This run uses the IHP SG13G2 PDK with a modified .lib file. The gates' delay, capacitance and power values were changed, so the results differ from those of the original IHP SG13G2. The other PDK files (.lef, .gds, wire RC) are unchanged.

--- src/rtl/packet_gen.sv ---
// packet_gen: test-traffic source for a router controller.
// Offers 16-bit packets {dest[1:0], payload[12:0], parity} on a valid/ready
// handshake. The payload comes from a 16-bit Fibonacci LFSR and dest from a
// 2-bit wrapping counter. Dest value 3 is emitted on purpose as
// invalid-destination traffic.
//
// Handshake: a packet moves on a posedge where valid=1 and ready=1, and on no
// other edge. Once valid is high it stays high, and pkt_data stays stable,
// until that transfer happens. Dropping en does not withdraw an offered
// packet.
module packet_gen #(
    parameter logic [15:0] SEED = 16'hACE1
) (
    input  logic        clk,
    input  logic        rst,
    input  logic        en,
    input  logic [3:0]  gap_cfg,
    input  logic        err_inj,
    input  logic        ready,
    output logic        valid,
    output logic [15:0] pkt_data,
    output logic [15:0] pkt_count
);

    typedef enum logic [1:0] {
        IDLE = 2'd0,
        SEND = 2'd1,
        GAP  = 2'd2
    } state_t;

    state_t      state_q, state_d;
    logic [3:0]  gap_cnt_q, gap_cnt_d;
    logic [15:0] lfsr_q, lfsr_d;
    logic [1:0]  dest_q, dest_d;
    logic [15:0] pkt_data_q, pkt_data_d;
    logic [15:0] pkt_count_q, pkt_count_d;

    logic        xfer;
    logic [15:0] lfsr_next;
    logic [1:0]  dest_next;

    // Builds a packet word. Parity makes the whole word even, and err_inj
    // flips the parity bit so that the packet is deliberately corrupt.
    function automatic logic [15:0] make_pkt(input logic [1:0]  dest,
                                             input logic [15:0] lfsr,
                                             input logic        err);
        logic [15:0] w;
        w    = {dest, lfsr[12:0], 1'b0};
        w[0] = (^w[15:1]) ^ err;
        return w;
    endfunction

    // Handshake decode, plus the next LFSR and dest values used on a transfer.
    // The LFSR taps are 16, 14, 13 and 11. It shifts left, and the feedback
    // enters at bit 0.
    always_comb begin
        xfer      = (state_q == SEND) && ready;
        lfsr_next = {lfsr_q[14:0], lfsr_q[15] ^ lfsr_q[13] ^ lfsr_q[12] ^ lfsr_q[10]};
        dest_next = dest_q + 2'd1;
    end

    // Next-state logic for the FSM and the datapath.
    // The LFSR and dest advance only on a transfer. A packet loaded in the
    // same cycle as a transfer uses the advanced values. A packet loaded
    // from IDLE or GAP uses the values already held, because those values
    // were advanced at the last transfer.
    always_comb begin
        state_d     = state_q;
        gap_cnt_d   = gap_cnt_q;
        lfsr_d      = lfsr_q;
        dest_d      = dest_q;
        pkt_data_d  = pkt_data_q;
        pkt_count_d = pkt_count_q;

        unique case (state_q)
            IDLE: begin
                if (en) begin
                    state_d    = SEND;
                    pkt_data_d = make_pkt(dest_q, lfsr_q, err_inj);
                end
            end
            SEND: begin
                if (xfer) begin
                    lfsr_d = lfsr_next;
                    dest_d = dest_next;
                    if (pkt_count_q != 16'hFFFF) begin
                        pkt_count_d = pkt_count_q + 16'd1;
                    end
                    if (gap_cfg != 4'd0) begin
                        // gap_cfg is captured here only. Later changes do not
                        // affect the gap that is running.
                        state_d   = GAP;
                        gap_cnt_d = gap_cfg;
                    end else if (en) begin
                        pkt_data_d = make_pkt(dest_next, lfsr_next, err_inj);
                    end else begin
                        state_d = IDLE;
                    end
                end
            end
            GAP: begin
                if (gap_cnt_q <= 4'd1) begin
                    gap_cnt_d = 4'd0;
                    if (en) begin
                        state_d    = SEND;
                        pkt_data_d = make_pkt(dest_q, lfsr_q, err_inj);
                    end else begin
                        state_d = IDLE;
                    end
                end else begin
                    gap_cnt_d = gap_cnt_q - 4'd1;
                end
            end
            default: begin
                state_d = IDLE;
            end
        endcase
    end

    // State registers. rst is asynchronous and active-low, and any pending
    // packet is dropped without a transfer.
    always_ff @(posedge clk or negedge rst) begin
        if (!rst) begin
            state_q     <= IDLE;
            gap_cnt_q   <= 4'd0;
            lfsr_q      <= SEED;
            dest_q      <= 2'd0;
            pkt_data_q  <= 16'h0000;
            pkt_count_q <= 16'h0000;
        end else begin
            state_q     <= state_d;
            gap_cnt_q   <= gap_cnt_d;
            lfsr_q      <= lfsr_d;
            dest_q      <= dest_d;
            pkt_data_q  <= pkt_data_d;
            pkt_count_q <= pkt_count_d;
        end
    end

    // Output drive. valid is high only in SEND.
    always_comb begin
        valid     = (state_q == SEND);
        pkt_data  = pkt_data_q;
        pkt_count = pkt_count_q;
    end

endmodule

--- config.mk ---
export PLATFORM = ihp-sg13g2
export DESIGN_NAME = packet_gen
export DESIGN_NICKNAME = d
export VERILOG_FILES = /design/src/rtl/packet_gen.sv
export SDC_FILE = /design/constraint.sdc
export NUM_CORES = 1
export LEC_CHECK = 0
export ABC_AREA = 0
export BUFFER_PORTS_ARGS = -buffer_cell sg13g2_buf_2
export CORE_UTILIZATION = 40
export DETAILED_ROUTE_END_ITERATION = 8
export LIB_FILES = /design/modified/sg13g2_stdcell_typ_1p20V_25C.lib
export PLACE_DENSITY = 0.69
export REMOVE_ABC_BUFFERS = 1
export SETUP_SLACK_MARGIN = 0.05
export SLEW_MARGIN = 20
export SYNTH_ARGS = -nofsm -noshare
export SYNTH_HDL_FRONTEND = slang
export SYNTH_SLANG_ARGS = --single-unit
--- constraint.sdc ---
create_clock -name clk -period 1.44 [get_ports clk]
set_input_delay 0.216 -clock clk [delete_from_list [all_inputs] [get_ports clk]]
set_output_delay 0.216 -clock clk [all_outputs]
set_load 0.01 [all_outputs]
--- ihp-sg13g2_excerpts/config.mk ---
# Some lines of ihp-sg13g2/config.mk
# The design's config.mk overrides what is set with ?=.
export DONT_USE_CELLS += \
sg13g2_lgcp_1 \
sg13g2_sighold \
sg13g2_slgcp_1 \
sg13g2_dfrbp_2
export IO_PLACER_V ?= Metal2
export IO_PLACER_H ?= Metal3
export MIN_ROUTING_LAYER    ?= Metal2
export MAX_ROUTING_LAYER    ?= Metal5
--- ihp-sg13g2_excerpts/tech.lef ---
# Some lines of ihp-sg13g2/lef/sg13g2_tech.lef
LAYER Metal2
  TYPE ROUTING ;
  DIRECTION VERTICAL ;
  PITCH 0.48 ;
  WIDTH 0.20 ;
END Metal2
LAYER Metal3
  TYPE ROUTING ;
  DIRECTION HORIZONTAL ;
  PITCH 0.42 ;
  WIDTH 0.20 ;
END Metal3
LAYER Metal4
  TYPE ROUTING ;
  DIRECTION VERTICAL ;
  PITCH 0.48 ;
  WIDTH 0.20 ;
END Metal4
LAYER Metal5
  TYPE ROUTING ;
  DIRECTION HORIZONTAL ;
  PITCH 0.42 ;
  WIDTH 0.20 ;
END Metal5
# Some lines of ihp-sg13g2/lef/sg13g2_stdcell.lef
SITE CoreSite
  CLASS CORE ;
  SIZE 0.48 BY 3.78 ;
END CoreSite
--- ihp-sg13g2_excerpts/setRC.tcl ---
# Some lines of ihp-sg13g2/setRC.tcl
# kohm/um and pF/um, for estimates until the routed wires are extracted.
set_layer_rc -layer Metal2 -resistance 2.53519E-03 -capacitance 1.69121E-04
set_layer_rc -layer Metal3 -resistance 1.54329E-03 -capacitance 1.82832E-04
set_layer_rc -layer Metal4 -resistance 6.31424E-04 -capacitance 1.66454E-04
set_layer_rc -layer Metal5 -resistance 6.84051E-04 -capacitance 8.57431E-05
set_wire_rc -signal -resistance 2.07259E-03 -capacitance 1.73072E-04
set_wire_rc -clock -resistance 2.48603E-03 -capacitance 1.44812E-04
--- ihp-sg13g2_excerpts/modified/cells.lib ---
/* Modified .lib (not the original IHP SG13G2 values) */
/* An excerpt, not the whole library; the values are the modified ones that the flow read. Cells:
   for some kinds of gate, the type with the most instances after synthesis of run 1. It also covers
   part of the worst setup path after layout of run 1. Delay tables are given for some arcs of that
   path, cut to the rows and columns near its slews and loads. Where several tables fit an arc's
   edges, the slowest sets its delay; tables that set no delay on this path are left out. Further
   tables are examples, with their first few index points only. Other cells, attributes and tables
   are omitted. */
/* /design/modified/sg13g2_stdcell_typ_1p20V_25C.lib (modified) */
library (sg13g2_stdcell_typ_1p20V_25C) {
  delay_model : table_lookup;
  capacitive_load_unit (1,pf);
  leakage_power_unit : "1pW";
  time_unit : "1ns";
  voltage_unit : "1V";
  nom_voltage : 1.2;
  power_lut_template (POWER_7x7ds1) {
    variable_1 : input_transition_time;
    variable_2 : total_output_net_capacitance;
  }
  lu_table_template (TIMING_DELAY_7x7ds1) {
    variable_1 : input_net_transition;
    variable_2 : total_output_net_capacitance;
  }
  power_lut_template (passive_POWER_7x1ds1) {
    variable_1 : input_transition_time;
  }
  cell (sg13g2_a21oi_1) {
    area : 9.072;
    cell_leakage_power : 190.032;
    pin (Y) {
      direction : "output";
      function : "!((A1*A2)+B1)";
      timing () {
        related_pin : "A1";
        timing_sense : negative_unate;
        timing_type : combinational;
        cell_rise (TIMING_DELAY_7x7ds1) {
          index_1 ("0.0186, 0.0966, 0.174");
          index_2 ("0.001, 0.0234, 0.039");
          values ( \
            "0.03659, 0.139388, 0.209614", \
            "0.0566653, 0.164706, 0.235263", \
            "0.0676545, 0.185993, 0.257447" \
          );
        }
      }
    }
    pin (A1) {
      direction : "input";
      capacitance : 0.00340573;
    }
    pin (A2) {
      direction : "input";
      capacitance : 0.00344592;
    }
    pin (B1) {
      direction : "input";
      capacitance : 0.00325247;
    }
  }
  cell (sg13g2_and2_1) {
    area : 9.072;
    cell_leakage_power : 166.508;
    pin (X) {
      direction : "output";
      function : "(A*B)";
      timing () {
        related_pin : "A";
        timing_sense : positive_unate;
        timing_type : combinational;
        cell_rise (TIMING_DELAY_7x7ds1) {
          index_1 ("0.0186, 0.0966, 0.174");
          index_2 ("0.001, 0.0234, 0.039");
          values ( \
            "0.0722643, 0.147239, 0.194876", \
            "0.107351, 0.183387, 0.23094", \
            "0.130376, 0.207313, 0.255112" \
          );
        }
      }
    }
    pin (A) {
      direction : "input";
      capacitance : 0.00244086;
    }
    pin (B) {
      direction : "input";
      capacitance : 0.00243468;
    }
  }
  cell (sg13g2_buf_1) {
    area : 7.2576;
    cell_leakage_power : 124.658;
    pin (X) {
      direction : "output";
      function : "A";
      timing () {
        related_pin : "A";
        timing_sense : positive_unate;
        timing_type : combinational;
        cell_fall (TIMING_DELAY_7x7ds1) {
          index_1 ("0.0966, 0.174, 0.3294");
          index_2 ("0.001, 0.0234, 0.039");
          values ( \
            "0.0589821, 0.0980738, 0.122189", \
            "0.0727405, 0.11279, 0.13698", \
            "0.0915803, 0.134266, 0.158391" \
          );
        }
      }
    }
    pin (A) {
      direction : "input";
      capacitance : 0.00244446;
    }
  }
  cell (sg13g2_dfrbpq_1) {
    area : 48.9888;
    cell_leakage_power : 643.25;
    pin (Q) {
      direction : "output";
      function : "IQ";
      timing () {
        related_pin : "CLK";
        timing_sense : non_unate;
        timing_type : rising_edge;
        cell_fall (TIMING_DELAY_7x7ds1) {
          index_1 ("0.0186, 0.0966");
          index_2 ("0.001, 0.0234");
          values ( \
            "0.166628, 0.225847", \
            "0.207246, 0.266601" \
          );
        }
      }
    }
    pin (CLK) {
      direction : "input";
      capacitance : 0.00293586;
      internal_power () {
        rise_power (passive_POWER_7x1ds1) {
          index_1 ("0.0186, 0.0966");
          values ( \
            "0.0144713, 0.0139653" \
          );
        }
      }
    }
    pin (D) {
      direction : "input";
      capacitance : 0.0015048;
    }
    pin (RESET_B) {
      direction : "input";
      capacitance : 0.00539186;
    }
    ff (IQ,IQN) {
      clear : "RESET_B'";
      clocked_on : "CLK";
      next_state : "D";
    }
  }
  cell (sg13g2_inv_1) {
    area : 5.4432;
    cell_leakage_power : 72.4537;
    pin (Y) {
      direction : "output";
      function : "!(A)";
    }
    pin (A) {
      direction : "input";
      capacitance : 0.00367034;
    }
  }
  cell (sg13g2_inv_4) {
    area : 10.8864;
    pin (Y) {
      direction : "output";
      function : "!(A)";
      timing () {
        related_pin : "A";
        timing_sense : negative_unate;
        timing_type : combinational;
        cell_rise (TIMING_DELAY_7x7ds1) {
          index_1 ("0.0966, 0.174, 0.3294");
          index_2 ("0.001, 0.0936");
          values ( \
            "0.0232995, 0.095118", \
            "0.0284782, 0.120255", \
            "0.0344659, 0.159145" \
          );
        }
      }
    }
    pin (A) {
      direction : "input";
      capacitance : 0.014363;
    }
  }
  cell (sg13g2_mux2_1) {
    area : 18.144;
    cell_leakage_power : 349.801;
    pin (X) {
      direction : "output";
      function : "(!S*A0)+(S*A1)";
      timing () {
        related_pin : "A0";
        timing_sense : positive_unate;
        timing_type : combinational;
        cell_rise (TIMING_DELAY_7x7ds1) {
          index_1 ("0.0186, 0.0966");
          index_2 ("0.001, 0.0234, 0.039");
          values ( \
            "0.0769849, 0.1458, 0.189055", \
            "0.111591, 0.18073, 0.22408" \
          );
        }
      }
      internal_power () {
        related_pin : "S";
        rise_power (POWER_7x7ds1) {
          index_1 ("0.0186, 0.0966");
          index_2 ("0.001, 0.0234");
          values ( \
            "0.0115275, 0.0120109", \
            "0.0114115, 0.0118703" \
          );
        }
      }
    }
    pin (A0) {
      direction : "input";
      capacitance : 0.00300299;
    }
    pin (A1) {
      direction : "input";
      capacitance : 0.00311538;
    }
    pin (S) {
      direction : "input";
      capacitance : 0.00545433;
    }
  }
  cell (sg13g2_nand2_1) {
    area : 7.2576;
    cell_leakage_power : 128.368;
    pin (Y) {
      direction : "output";
      function : "!(A*B)";
    }
    pin (A) {
      direction : "input";
      capacitance : 0.0031168;
    }
    pin (B) {
      direction : "input";
      capacitance : 0.00321637;
    }
  }
  cell (sg13g2_nand2b_2) {
    area : 14.5152;
    pin (Y) {
      direction : "output";
      function : "!(!A_N*B)";
      timing () {
        related_pin : "A_N";
        timing_sense : positive_unate;
        timing_type : combinational;
        cell_fall (TIMING_DELAY_7x7ds1) {
          index_1 ("0.0186, 0.0966");
          index_2 ("0.001, 0.0468");
          values ( \
            "0.0976878, 0.21835", \
            "0.141969, 0.262892" \
          );
        }
      }
    }
    pin (A_N) {
      direction : "input";
      capacitance : 0.00237565;
    }
    pin (B) {
      direction : "input";
      capacitance : 0.00606491;
    }
  }
  cell (sg13g2_nor2_1) {
    area : 7.2576;
    cell_leakage_power : 108.63;
    pin (Y) {
      direction : "output";
      function : "!(A+B)";
    }
    pin (A) {
      direction : "input";
      capacitance : 0.00364882;
    }
    pin (B) {
      direction : "input";
      capacitance : 0.00350287;
    }
  }
  cell (sg13g2_nor3_2) {
    area : 16.3296;
    pin (Y) {
      direction : "output";
      function : "!(A+B+C)";
      timing () {
        related_pin : "B";
        timing_sense : negative_unate;
        timing_type : combinational;
        cell_rise (TIMING_DELAY_7x7ds1) {
          index_1 ("0.0186, 0.0966");
          index_2 ("0.001, 0.0468");
          values ( \
            "0.0718142, 0.299028", \
            "0.0990604, 0.331322" \
          );
        }
      }
    }
    pin (A) {
      direction : "input";
      capacitance : 0.00691163;
    }
    pin (B) {
      direction : "input";
      capacitance : 0.00690216;
    }
    pin (C) {
      direction : "input";
      capacitance : 0.00668622;
    }
  }
  cell (sg13g2_o21ai_1) {
    area : 9.072;
    cell_leakage_power : 102.578;
    pin (Y) {
      direction : "output";
      function : "!((A1+A2)*B1)";
      timing () {
        related_pin : "A1";
        timing_sense : negative_unate;
        timing_type : combinational;
        cell_rise (TIMING_DELAY_7x7ds1) {
          index_1 ("0.0186, 0.0966");
          index_2 ("0.001, 0.0234, 0.039");
          values ( \
            "0.0675099, 0.225863, 0.334294", \
            "0.0963018, 0.258592, 0.367309" \
          );
        }
      }
    }
    pin (A1) {
      direction : "input";
      capacitance : 0.00306811;
    }
    pin (A2) {
      direction : "input";
      capacitance : 0.00303995;
    }
    pin (B1) {
      direction : "input";
      capacitance : 0.00292076;
    }
  }
  cell (sg13g2_or3_1) {
    area : 12.7008;
    cell_leakage_power : 143.869;
    pin (X) {
      direction : "output";
      function : "(A+B+C)";
      timing () {
        related_pin : "A";
        timing_sense : positive_unate;
        timing_type : combinational;
        cell_rise (TIMING_DELAY_7x7ds1) {
          index_1 ("0.0186, 0.0966");
          index_2 ("0.001, 0.0234");
          values ( \
            "0.065202, 0.133519", \
            "0.106496, 0.175212" \
          );
        }
      }
    }
    pin (A) {
      direction : "input";
      capacitance : 0.00238669;
    }
    pin (B) {
      direction : "input";
      capacitance : 0.00232542;
    }
    pin (C) {
      direction : "input";
      capacitance : 0.00221083;
    }
  }
  cell (sg13g2_xnor2_1) {
    area : 14.5152;
    cell_leakage_power : 266.831;
    pin (Y) {
      direction : "output";
      function : "!(A^B)";
      timing () {
        related_pin : "B";
        timing_sense : positive_unate;
        timing_type : combinational;
        when : "A";
        cell_fall (TIMING_DELAY_7x7ds1) {
          index_1 ("0.0186, 0.0966, 0.174");
          index_2 ("0.001, 0.0234, 0.039");
          values ( \
            "0.0431639, 0.097914, 0.136087", \
            "0.0623748, 0.118573, 0.156878", \
            "0.0748488, 0.131741, 0.170033" \
          );
        }
      }
      internal_power () {
        related_pin : "B";
        rise_power (POWER_7x7ds1) {
          index_1 ("0.0186, 0.0966, 0.174");
          index_2 ("0.001, 0.0234");
          values ( \
            "0.011932, 0.0118824", \
            "0.0114262, 0.0116627", \
            "0.0114346, 0.0116836" \
          );
        }
      }
    }
    pin (A) {
      direction : "input";
      capacitance : 0.00674615;
    }
    pin (B) {
      direction : "input";
      capacitance : 0.00610597;
    }
  }
}
(results with the modified .lib)
# ---- Use of the excerpt's cells after synthesis of run 1
# cell n total_area_um2
set synth_cells_by_type {}
lappend synth_cells_by_type {dfrbpq_1 56 2743.4}
lappend synth_cells_by_type {nand2_1 26 188.7}
lappend synth_cells_by_type {xnor2_1 25 362.9}
lappend synth_cells_by_type {mux2_1 24 435.5}
lappend synth_cells_by_type {o21ai_1 21 190.5}
lappend synth_cells_by_type {a21oi_1 17 154.2}
lappend synth_cells_by_type {nor2_1 17 123.4}
lappend synth_cells_by_type {buf_1 6 43.5}
lappend synth_cells_by_type {inv_1 4 21.8}
lappend synth_cells_by_type {or3_1 3 38.1}
lappend synth_cells_by_type {nor3_2 2 32.7}
lappend synth_cells_by_type {and2_1 2 18.1}
lappend synth_cells_by_type {inv_4 1 10.9}
lappend synth_cells_by_type {{types not in the excerpt (12)} 39 415.5}
lappend synth_cells_by_type {total 243 4779.1}

# ---- Cell delays on the worst setup path of the routed design of run 1
# Loads are pin plus wire capacitance. Wire resistance can move a delay away from a plain table lookup.
dict set report layout_path_start {
  kind {register to register}
  launch_clock_arrival_ns 0.1534
}
# cell pins edges wire_delay_in_ns in_slew_ns output_load_pF arc_delay_ns t_out_ns
set layout_arcs {}
lappend layout_arcs {dfrbpq_1 {CLK to Q} {rise to fall} 0.0000 0.0319 0.0169 0.2156 0.3690}
lappend layout_arcs {nand2b_2 {A_N to Y} {fall to fall} 0.0002 0.0646 0.0260 0.1896 0.5587}
lappend layout_arcs {inv_4 {A to Y} {fall to rise} 0.0002 0.1170 0.0451 0.0612 0.6201}
lappend layout_arcs {nand4_1 {D to Y} {rise to fall} 0.0002 0.0518 0.0061 0.1566 0.7770}
lappend layout_arcs {buf_1 {A to X} {fall to fall} 0.0000 0.1293 0.0198 0.0978 0.8748}
lappend layout_arcs {nor3_2 {B to Y} {fall to rise} 0.0002 0.0491 0.0208 0.1817 1.0567}
lappend layout_arcs {nand3_1 {C to Y} {rise to fall} 0.0002 0.1807 0.0080 0.1715 1.2284}
lappend layout_arcs {xnor2_1 {B to Y} {fall to fall} 0.0001 0.1159 0.0034 0.0716 1.3001}
dict set report layout_capture {
  t_arrival_ns 1.3002
  t_required_ns 1.4718
  path_slack_ns 0.1717
}

(results with the modified .lib)
==> results of run 1 <==
[report_power, final]
group / switching [uW] / internal [uW]
Clock: 315 / 285
Combinational: 964 / 1540
Sequential: 402 / 3920
Total: 1680 / 5750
[area by class of cell]
type                            instances  area (um2)  area share
Clock buffer                            9       130.6     0.02378
Inverter                                5       32.66    0.005945
Multi-Input combinational cell        175        1963      0.3573
Sequential cell                        56        2743      0.4993
Timing Repair Buffer                   71       624.2      0.1136
[worst max-delay path, stage by stage (launching register included)]
cell and delay [ps]:
dfrbpq_1 220, nand2b_2 190, inv_4 60, nand4_1 160, buf_1 100, nor3_2 180, nand3_1 170, xnor2_1 70
[worst paths after layout]
check                      startpoint      endpoint  depth (start not counted)  slack, ps
min                        gap_cfg[3]  gap_cnt_q[3]                          3        230
max in group asynchronous         rst    lfsr_q[11]                          3        820
min in group asynchronous         rst   pkt_data[2]                          1        250
max reg2reg                state_q[1]  pkt_count[9]                          7        170
max                        state_q[1]  pkt_count[9]                          7        170
min reg2reg                lfsr_q[14]    lfsr_q[15]                          1        290
[stage by stage]
step / total power [uW] / setup TNS [ps] / setup WS [ps] / cells / utilization
after detailed placement: 6884 / 0 / 101.0 / 307 / 0.4635
after global placement: 6778 / 0 / 147.6 / 306 / 0.4629
after floorplan: 6098 / -2162 / -168.1 / 236 / -
after global routing: 7798 / 0 / 59.85 / 316 / 0.4764
final: 7428 / 0 / 171.7 / 316 / 0.4764
after CTS: 7486 / 0 / 121.2 / 316 / 0.4748
[metal layers]
metal   routed length (um)  up-vias  share of wire
Metal5                   0        -              0
Metal4                  24        0         0.0032
Metal3                3563       10           0.48
Metal2                3904      807           0.52
Metal1                   -     1024              -
[cell usage in the layout (no fill, tap or decap)]
master	instances
xor2_1	6
a21oi_2	1
nand3_1	10
nand3b_1	1
a21oi_1	16
nor3_2	3
and4_1	1
nand2_1	26
or3_1	3
buf_4	9
buf_2	42
inv_1	4
nand4_1	2
nand2b_2	1
nor4_1	1
buf_8	2
mux2_1	24
nand2b_1	6
nor2_2	3
dfrbpq_1	56
inv_4	1
o21ai_1	21
a21o_1	1
xnor2_1	25
nor2_1	17
nor3_1	2
nor2b_1	3
and2_1	2
buf_1	27
[kinds of logic (layout without fill, tap and decap cells)]
logic type | count (synthesis) | count (layout) | synth area share
xor gates and xnor gates | 31 | 31 | 0.09415
buffers and inverters | 12 | 85 | 0.01898
AOI/OAI and AO/OA | 39 | 39 | 0.07479
and+or+nand+nor | 81 | 81 | 0.1469
muxes | 24 | 24 | 0.09112
DFF | 56 | 56 | 0.5740
[flip-flops by register name, summed over array words and instances (netlist names)]
name       count
pkt_data      16
lfsr_q        16
gap_cnt_q      4
dest_q         2
pkt_count     16
state_q        2
[repair_timing]
item	in CTS	in global routing
endpoints found under the hold margin	0	0
gates resized for setup	0	3
hold buffers	0	0
setup endpoints to repair	0	5
==> flow_summary.toml, run 1 <==
[run_status]
outcome = "finished clean"

[global_routing]
gr-total-overflow = 0
use_metal3 = 0.09059
track_usage = 0.05167
grt_pass1_wl_mm = 12.39
antenna_found_initial = 0
grt_pass1_vias = 1999
gr-max-usage-layer = "Metal2"
metal4_usage = 0
grt_max_degree = 9
grt_use_metal2 = 0.1192

[setup_path]
arrival_ps = 1300
startpoint_type = "flip-flop"
endpoint_kind = "flip-flop"
worstPathMaxFanout = 8
required_ps = 1470
critPathKind = "reg2reg"

[pwr]
p_leak_uw = 0.6074
vdd_ir_drop_max_v = 0.02561
power.density_nw_per_um2 = 1352

[synth]
synthFlopType = "dfrbpq_1"
synth.avg_cell_area_um2 = 19.67
yosysWarnings = 1
yosysTopAreaCell = "dfrbpq_1"
ys_seq_area_frac = 0.5740
synth_top_area_frac = 0.5740
yosysUniqueCellTypes = 25
yosysMostFrequentCell = "dfrbpq_1"
syn_area_um2 = 4779
syn_inst = 243
ys_seq_elements = 56
synthTopCellsByArea = "dfrbpq_1 (57%), mux2_1 (9.1%), xnor2_1 (7.6%)"
synthTopCellsByCount = "dfrbpq_1 (56), nand2_1 (26), xnor2_1 (25), mux2_1 (24), o21ai_1 (21)"

[cts]
cts_sinks = 56
cts-root-buf = "buf_4"
cts_tree = "done"
clk_pin_slew_worst_paths_ps = 30
clk_latency_ps = 160
cts_max_level = 3
cts_setup_buffers = 0
cts_max_path_buffers = 2
cts_made_buffers = 9

[drt]
routed_via_density = 5.826
drtPass1Iterations = 4
post_drt_wl_per_cell_um = 23.71
drt-total-wl_mm = 7.492
ant_nets = 0
vias = 1841
first_iter_violations = 96
drc = 0

[timing]
final-hold-violation-count = 0
max_freq_mhz = 788.4
slew_viol_final = 0
tightest_slew_ps = 180.7
drv_fanout = 0
finalCriticalPeriod_ps = 1268
finClkSkew_ps = 4.464
hold_slack_ps = 227.8
period_share = 0.8808
rsz0062_at_grt = "no"
setup_viol = 0
slew_headroom = 0.9279

[floorplan]
tapCellCount = 0
num_rows = 28
io_pins = 42
die_area_um2 = 20820
fp.coreArea_um2 = 11530
start_util = 0.4144
die_w_um = 144.3
die_y_um = 144.3

[worst_hold_path]
hold_path.class = "in2reg"

[placed_design]
gp_congestion = 0.5107
hpwl_mm = 5.923
port_buffers = 41
place_area_um2 = 5345

[cells_and_area]
fin_area_um2 = 5494
antenna_cells = 0
drive_gt1_frac = 0.1962
fin_nets = 327
area_delta_synth_final_pct = 14.96
nFillCells = 678

[job]
maxCapViolations = 0
Note: power is estimated with default switching activity, not from simulation.
==> inputs of run 2 (changes only) <==
--- a/config.mk
+++ b/config.mk
@@ -6,11 +6,12 @@
 export NUM_CORES = 1
 export LEC_CHECK = 0
 export ABC_AREA = 0
+export ABC_CLOCK_PERIOD_IN_PS = 1440
 export BUFFER_PORTS_ARGS = -buffer_cell sg13g2_buf_2
-export CORE_UTILIZATION = 40
+export CORE_UTILIZATION = 50
 export DETAILED_ROUTE_END_ITERATION = 8
 export LIB_FILES = /design/modified/sg13g2_stdcell_typ_1p20V_25C.lib
-export PLACE_DENSITY = 0.69
+export PLACE_DENSITY = 0.81
 export REMOVE_ABC_BUFFERS = 1
 export SETUP_SLACK_MARGIN = 0.05
 export SLEW_MARGIN = 20
(results with the modified .lib)
==> run 2 against run 1 <==
Compared with the run above: clock skew grew 1.8 ps; global-route usage grew 0.76 points; combinational power shrank 4%; register-to-register slack about the same; critical path type unchanged; clock power is essentially flat; routed wire length decreased by 4.3%; sequential power about the same; utilization grew 11 points; worst setup slack got worse by 11 ps; largest power group unchanged.
==> flow_summary.toml, run 2 (same netlist as run 1, synthesis figures left out) <==
[run_status]
outcome = "finished clean"

[cts]
cts_max_path_buffers = 2
cts_max_level = 3
clk_pin_slew_worst_paths_ps = 40
cts_sinks = 56
cts_hold_repair.buffers = 0
cts-root-buf = "buf_4"
clk_latency_ps = 160
cts_made_buffers = 9
cts_tree = "done"

[timing]
finalCriticalPeriod_ps = 1280
drv_fanout = 0
finClkSkew_ps = 6.271
max_freq_mhz = 781.5
setup_viol = 0
period_share = 0.8886
rsz0062_at_grt = "no"
slew_viol_final = 0
tightest_slew_ps = 194.3
final-hold-violation-count = 0
slew_headroom = 0.9225
setup_ws_ps = 160.4

[cells_and_area]
layoutNonFillerInstCount = 312
fin_nets = 323
antenna_cells = 0
area_delta_synth_final_pct = 13.90
final_common_cell = "dfrbpq_1"
drive_gt1_frac = 0.2019
nFillCells = 477
layout_common_cells = "dfrbpq_1 (56), buf_2 (44), nand2_1 (26)"

[floorplan]
num_rows = 25
tapCellCount = 0
fp.coreArea_um2 = 9208
die_y_um = 132.8
die_area_um2 = 17630
start_util = 0.5190
die_w_um = 132.8
io_pins = 42

[pwr]
power.density_nw_per_um2 = 1344
seqPwrFrac = 0.590
vdd_ir_drop_max_v = 0.01646
p_sw_frac = 0.2210
intPower_uw = 5697
p_total_uw = 7314
p_leak_uw = 0.3961
pwr-share-comb = 0.328
power.share.clock = 0.082
p_switching_uw = 1616

[drt]
dr_wl_metal3_mm = 3.210
first_iter_violations = 94
drt-total-wl_mm = 7.170
drc = 0
post_drt_wl_per_cell_um = 22.98
vias = 1823
routed_via_density = 5.843
wl_metal4_um = 200
ant_nets = 0
wl_metal2_mm = 3.759
drtPass1Iterations = 4

[setup_path]
r2r-start = "state_q[1]"
startpoint_type = "flip-flop"
endpoint_kind = "flip-flop"
worstPathMaxFanout = 8
rr_worst_depth = 7
critPathKind = "reg2reg"
arrival_ps = 1310
required_ps = 1470
regToRegSetupSlack_ps = 160
rr_endpoint = "pkt_count[5]"

[global_routing]
grt_max_degree = 9
gr-total-overflow = 0
grt_pass1_wl_mm = 11.69
antenna_found_initial = 0
grt_pass1_vias = 1910
track_usage = 0.05924

[placed_design]
hpwl_mm = 5.637
dpl_worst_slack_ps = 141.2
placed_cells = 302
gp_congestion = 0.5128
port_buffers = 41

[worst_hold_path]
hold_path.class = "in2reg"
hold_depth = 3
min_to = "gap_cnt_q[3]"
worstHoldStart = "gap_cfg[3]"

[job]
maxCapViolations = 0
## run 2: changes by cell type in the layout (fill, tap and decap cells not counted), sizes merged
| cell | before | now |
|---|---|---|
| buf | 80 | 76 |
## run 2: layer usage
metal | vias to the layer above | share of wire | track usage
Metal1 | 1011 | - | -
Metal2 | 782 | 0.52 | 0.1452
Metal3 | 30 | 0.45 | 0.09528
Metal4 | 0 | 0.028 | 0.002670
Metal5 | - | 0 | 0
## run 2: metrics by stage
stage / setup TNS (ps) / hold slack (ps) / utilization / cell area, um2
floorplan: -2162 / 275.9 / - / 4721
global placement: 0 / 275.0 / 0.5734 / 5280
detailed placement: 0 / 281.0 / 0.5734 / 5280
CTS: 0 / 207.9 / 0.5876 / 5411
global route: 0 / 205.3 / 0.5911 / 5443
finish: 0 / 213.2 / 0.5911 / 5443
## run 2: final cells by class
class	count	area (um2)	area share
inverter	5	32.66	0.006000
clock buffer	9	130.6	0.02400
multi-input combinational	175	1963	0.3607
sequential	56	2743	0.5040
timing repair buffer	67	573.4	0.1053
## run 2: worst max path at each step
stage,from,to,cells after the start
floorplan,state_q[1],pkt_count[12],6
global placement,pkt_count[14],pkt_count[4],6
detailed placement,state_q[0],gap_cnt_q[1],6
CTS,pkt_count[14],pkt_count[5],6
global route,state_q[1],pkt_count[14],8
finish,state_q[1],pkt_count[5],7
## run 2: critical path, stage by stage, from the launching register on
cell	delay, ps
dfrbpq_1	220
nand2b_2	190
inv_4	60
nand4_1	160
buf_1	100
nor2_2	150
nand4_1	200
xnor2_1	70
## run 2: timing repair
item | in CTS | in global routing
endpoints found under the hold margin | 0 | 0
endpoints found under the setup margin | 0 | 10
setup buffers | 0 | 1
resized for setup | 0 | 3
## run 2: power by group through the flow
stage                     combinational, uW  clock [uW]  sequential, uW
after floorplan                        1790           0            4310
after global placement                 2360           0            4330
after detailed placement               2400           0            4350
after CTS                              2410         617            4320
after global routing                   2620         674            4400
final                                  2400         599            4320
==> inputs of run 3 (changes only) <==
--- a/config.mk
+++ b/config.mk
@@ -8,10 +8,10 @@
 export ABC_AREA = 0
 export ABC_CLOCK_PERIOD_IN_PS = 1440
 export BUFFER_PORTS_ARGS = -buffer_cell sg13g2_buf_2
-export CORE_UTILIZATION = 50
+export CORE_UTILIZATION = 45
 export DETAILED_ROUTE_END_ITERATION = 8
 export LIB_FILES = /design/modified/sg13g2_stdcell_typ_1p20V_25C.lib
-export PLACE_DENSITY = 0.81
+export PLACE_DENSITY = 0.75
 export REMOVE_ABC_BUFFERS = 1
 export SETUP_SLACK_MARGIN = 0.05
 export SLEW_MARGIN = 20
(results with the modified .lib)
==> run 3 against run 2 <==
Compared with the run above: register-to-register slack is essentially flat; first-iteration DRC count up 28%; flip-flop and latch count is the same; fmax is essentially flat; utilization fell by 5.6 points; highest routed layer is now Metal5.
==> flow_summary.toml, run 3 (same netlist as run 1, synthesis figures left out) <==
[cts]
clk_latency_ps = 160
clk_pin_slew_worst_paths_ps = 30
cts-root-buf = "buf_4"
cts_hold_repair.buffers = 0
cts_max_path_buffers = 2
cts_made_buffers = 9
cts_tree = "done"
cts_sinks = 56
cts_setup_buffers = 0
cts_max_level = 3

[drt]
drtPass1Iterations = 4
first_iter_violations = 120
ant_nets = 0
drt-total-wl_mm = 7.686
routed_via_density = 5.977
vias = 1847
post_drt_wl_per_cell_um = 24.87
drc = 0

[pwr]
vdd_ir_drop_max_v = 0.01359
power.density_nw_per_um2 = 1360
p_leak_uw = 0.4767

[floorplan]
die_w_um = 138.1
die_area_um2 = 19060
start_util = 0.4734
die_y_um = 138.1
io_pins = 42
fp.coreArea_um2 = 10100
tapCellCount = 0
num_rows = 26

[timing]
setup_ws_ps = 161.1
period_share = 0.8881
slew_viol_final = 0
slew_headroom = 0.9250
fin_setup_tns_ps = 0
setup_viol = 0
drv_fanout = 0
finClkSkew_ps = 3.548
final-hold-violation-count = 0
finalCriticalPeriod_ps = 1279
max_freq_mhz = 781.9
rsz0062_at_grt = "no"
tightest_slew_ps = 188.0

[setup_path]
crit_chain = "nand2b_2 -> inv_4 -> nand4_1 -> or3_1 -> nor2_1 -> mux2_1"
crit_path_top_delay_cell = "or3_1"
crit_buf_inv = 1
arrival_ps = 1310
critPathMaxStageDelay_ps = 230
worstPathMaxFanout = 8
startpoint_type = "flip-flop"
required_ps = 1470
path_delay_family = "simple AND/OR/NAND/NOR gates"
critPathKind = "reg2reg"
endpoint_kind = "flip-flop"

[job]
maxCapViolations = 0

[placed_design]
hpwl_mm = 5.984
place_area_um2 = 5260
port_buffers = 41
gp_congestion = 0.5322
dpl_worst_slack_ps = 113.6

[cells_and_area]
final_common_cell = "dfrbpq_1"
fin_area_um2 = 5403
area_delta_synth_final_pct = 13.06
drive_gt1_frac = 0.1877
seq_area_um2 = 2743
nFillCells = 568
layout_common_cells = "dfrbpq_1 (56), buf_2 (41), nand2_1 (26)"
fin_nets = 320
antenna_cells = 0
multi_input_area_um2 = 1958

[global_routing]
grt_pass1_wl_mm = 12.34
antenna_found_initial = 0
gr-total-overflow = 0
grt_max_degree = 9
grt_pass1_vias = 1935
track_usage = 0.05701

[worst_hold_path]
hold_path.class = "in2reg"

[run_status]
outcome = "finished clean"
run 3: changes by cell type in the layout (fill, tap and decap cells not counted):
cell      delta
nand2b_2     -1
nand2b_1     +1
buf_4        -1
buf_2        -3
buf_1        +1
run 3: layout make-up:
class | instances | area share
repair buffers | 64 | 0.09973
multi-input cells | 175 | 0.3623
flip-flops and latches | 56 | 0.5077
inverters | 5 | 0.006044
clock buffers | 9 | 0.02418
run 3: final timing paths:
path                       slack (ps)            end          from  depth (start not counted)
hold reg to reg                   290   pkt_count[5]  pkt_count[5]                          1
min in group asynchronous         270   pkt_count[8]           rst                          1
setup reg to reg                  160  pkt_count[12]    state_q[1]                          6
max in group asynchronous         800      lfsr_q[9]           rst                          3
setup / recovery                  160  pkt_count[12]    state_q[1]                          6
hold / removal                    220   gap_cnt_q[3]    gap_cfg[3]                          3
run 3: worst register-to-register path, stage by stage (launching register included):
cell and delay [ps]:
dfrbpq_1 210, nand2b_2 190, inv_4 60, nand4_1 170, or3_1 230, nor2_1 110, mux2_1 180
run 3: report_power, final:
group / total, uW / switching [uW] / internal, uW
Combinational: 2410 / 930 / 1480
Clock: 610 / 324 / 285
Sequential: 4330 / 411 / 3920
run 3: stage by stage:
stage	cells	total power, uW	utilization	hold slack [ps]
6_report	309	7350	0.5352	220.0
5_1_grt	309	7691	0.5352	204.6
4_1_cts	309	7379	0.5340	213.6
2_1_floorplan	236	6098	-	275.9
3_3_place_gp	300	6701	0.5210	280.1
3_5_place_dp	300	6775	0.5210	279.0
run 3: what timing repair did:
| action | 4_1_cts | 5_1_grt |
|---|---|---|
| hold endpoints to repair | 0 | 0 |
| gates resized for setup | 0 | 2 |
| endpoints found under the setup margin | 0 | 7 |
run 3: per-layer routing:
layer	global-route usage	vias up	wire, um
Metal5	0	-	17
Metal2	0.1422	805	4083
Metal4	0	2	103
Metal1	-	1013	-
Metal3	0.09197	27	3482
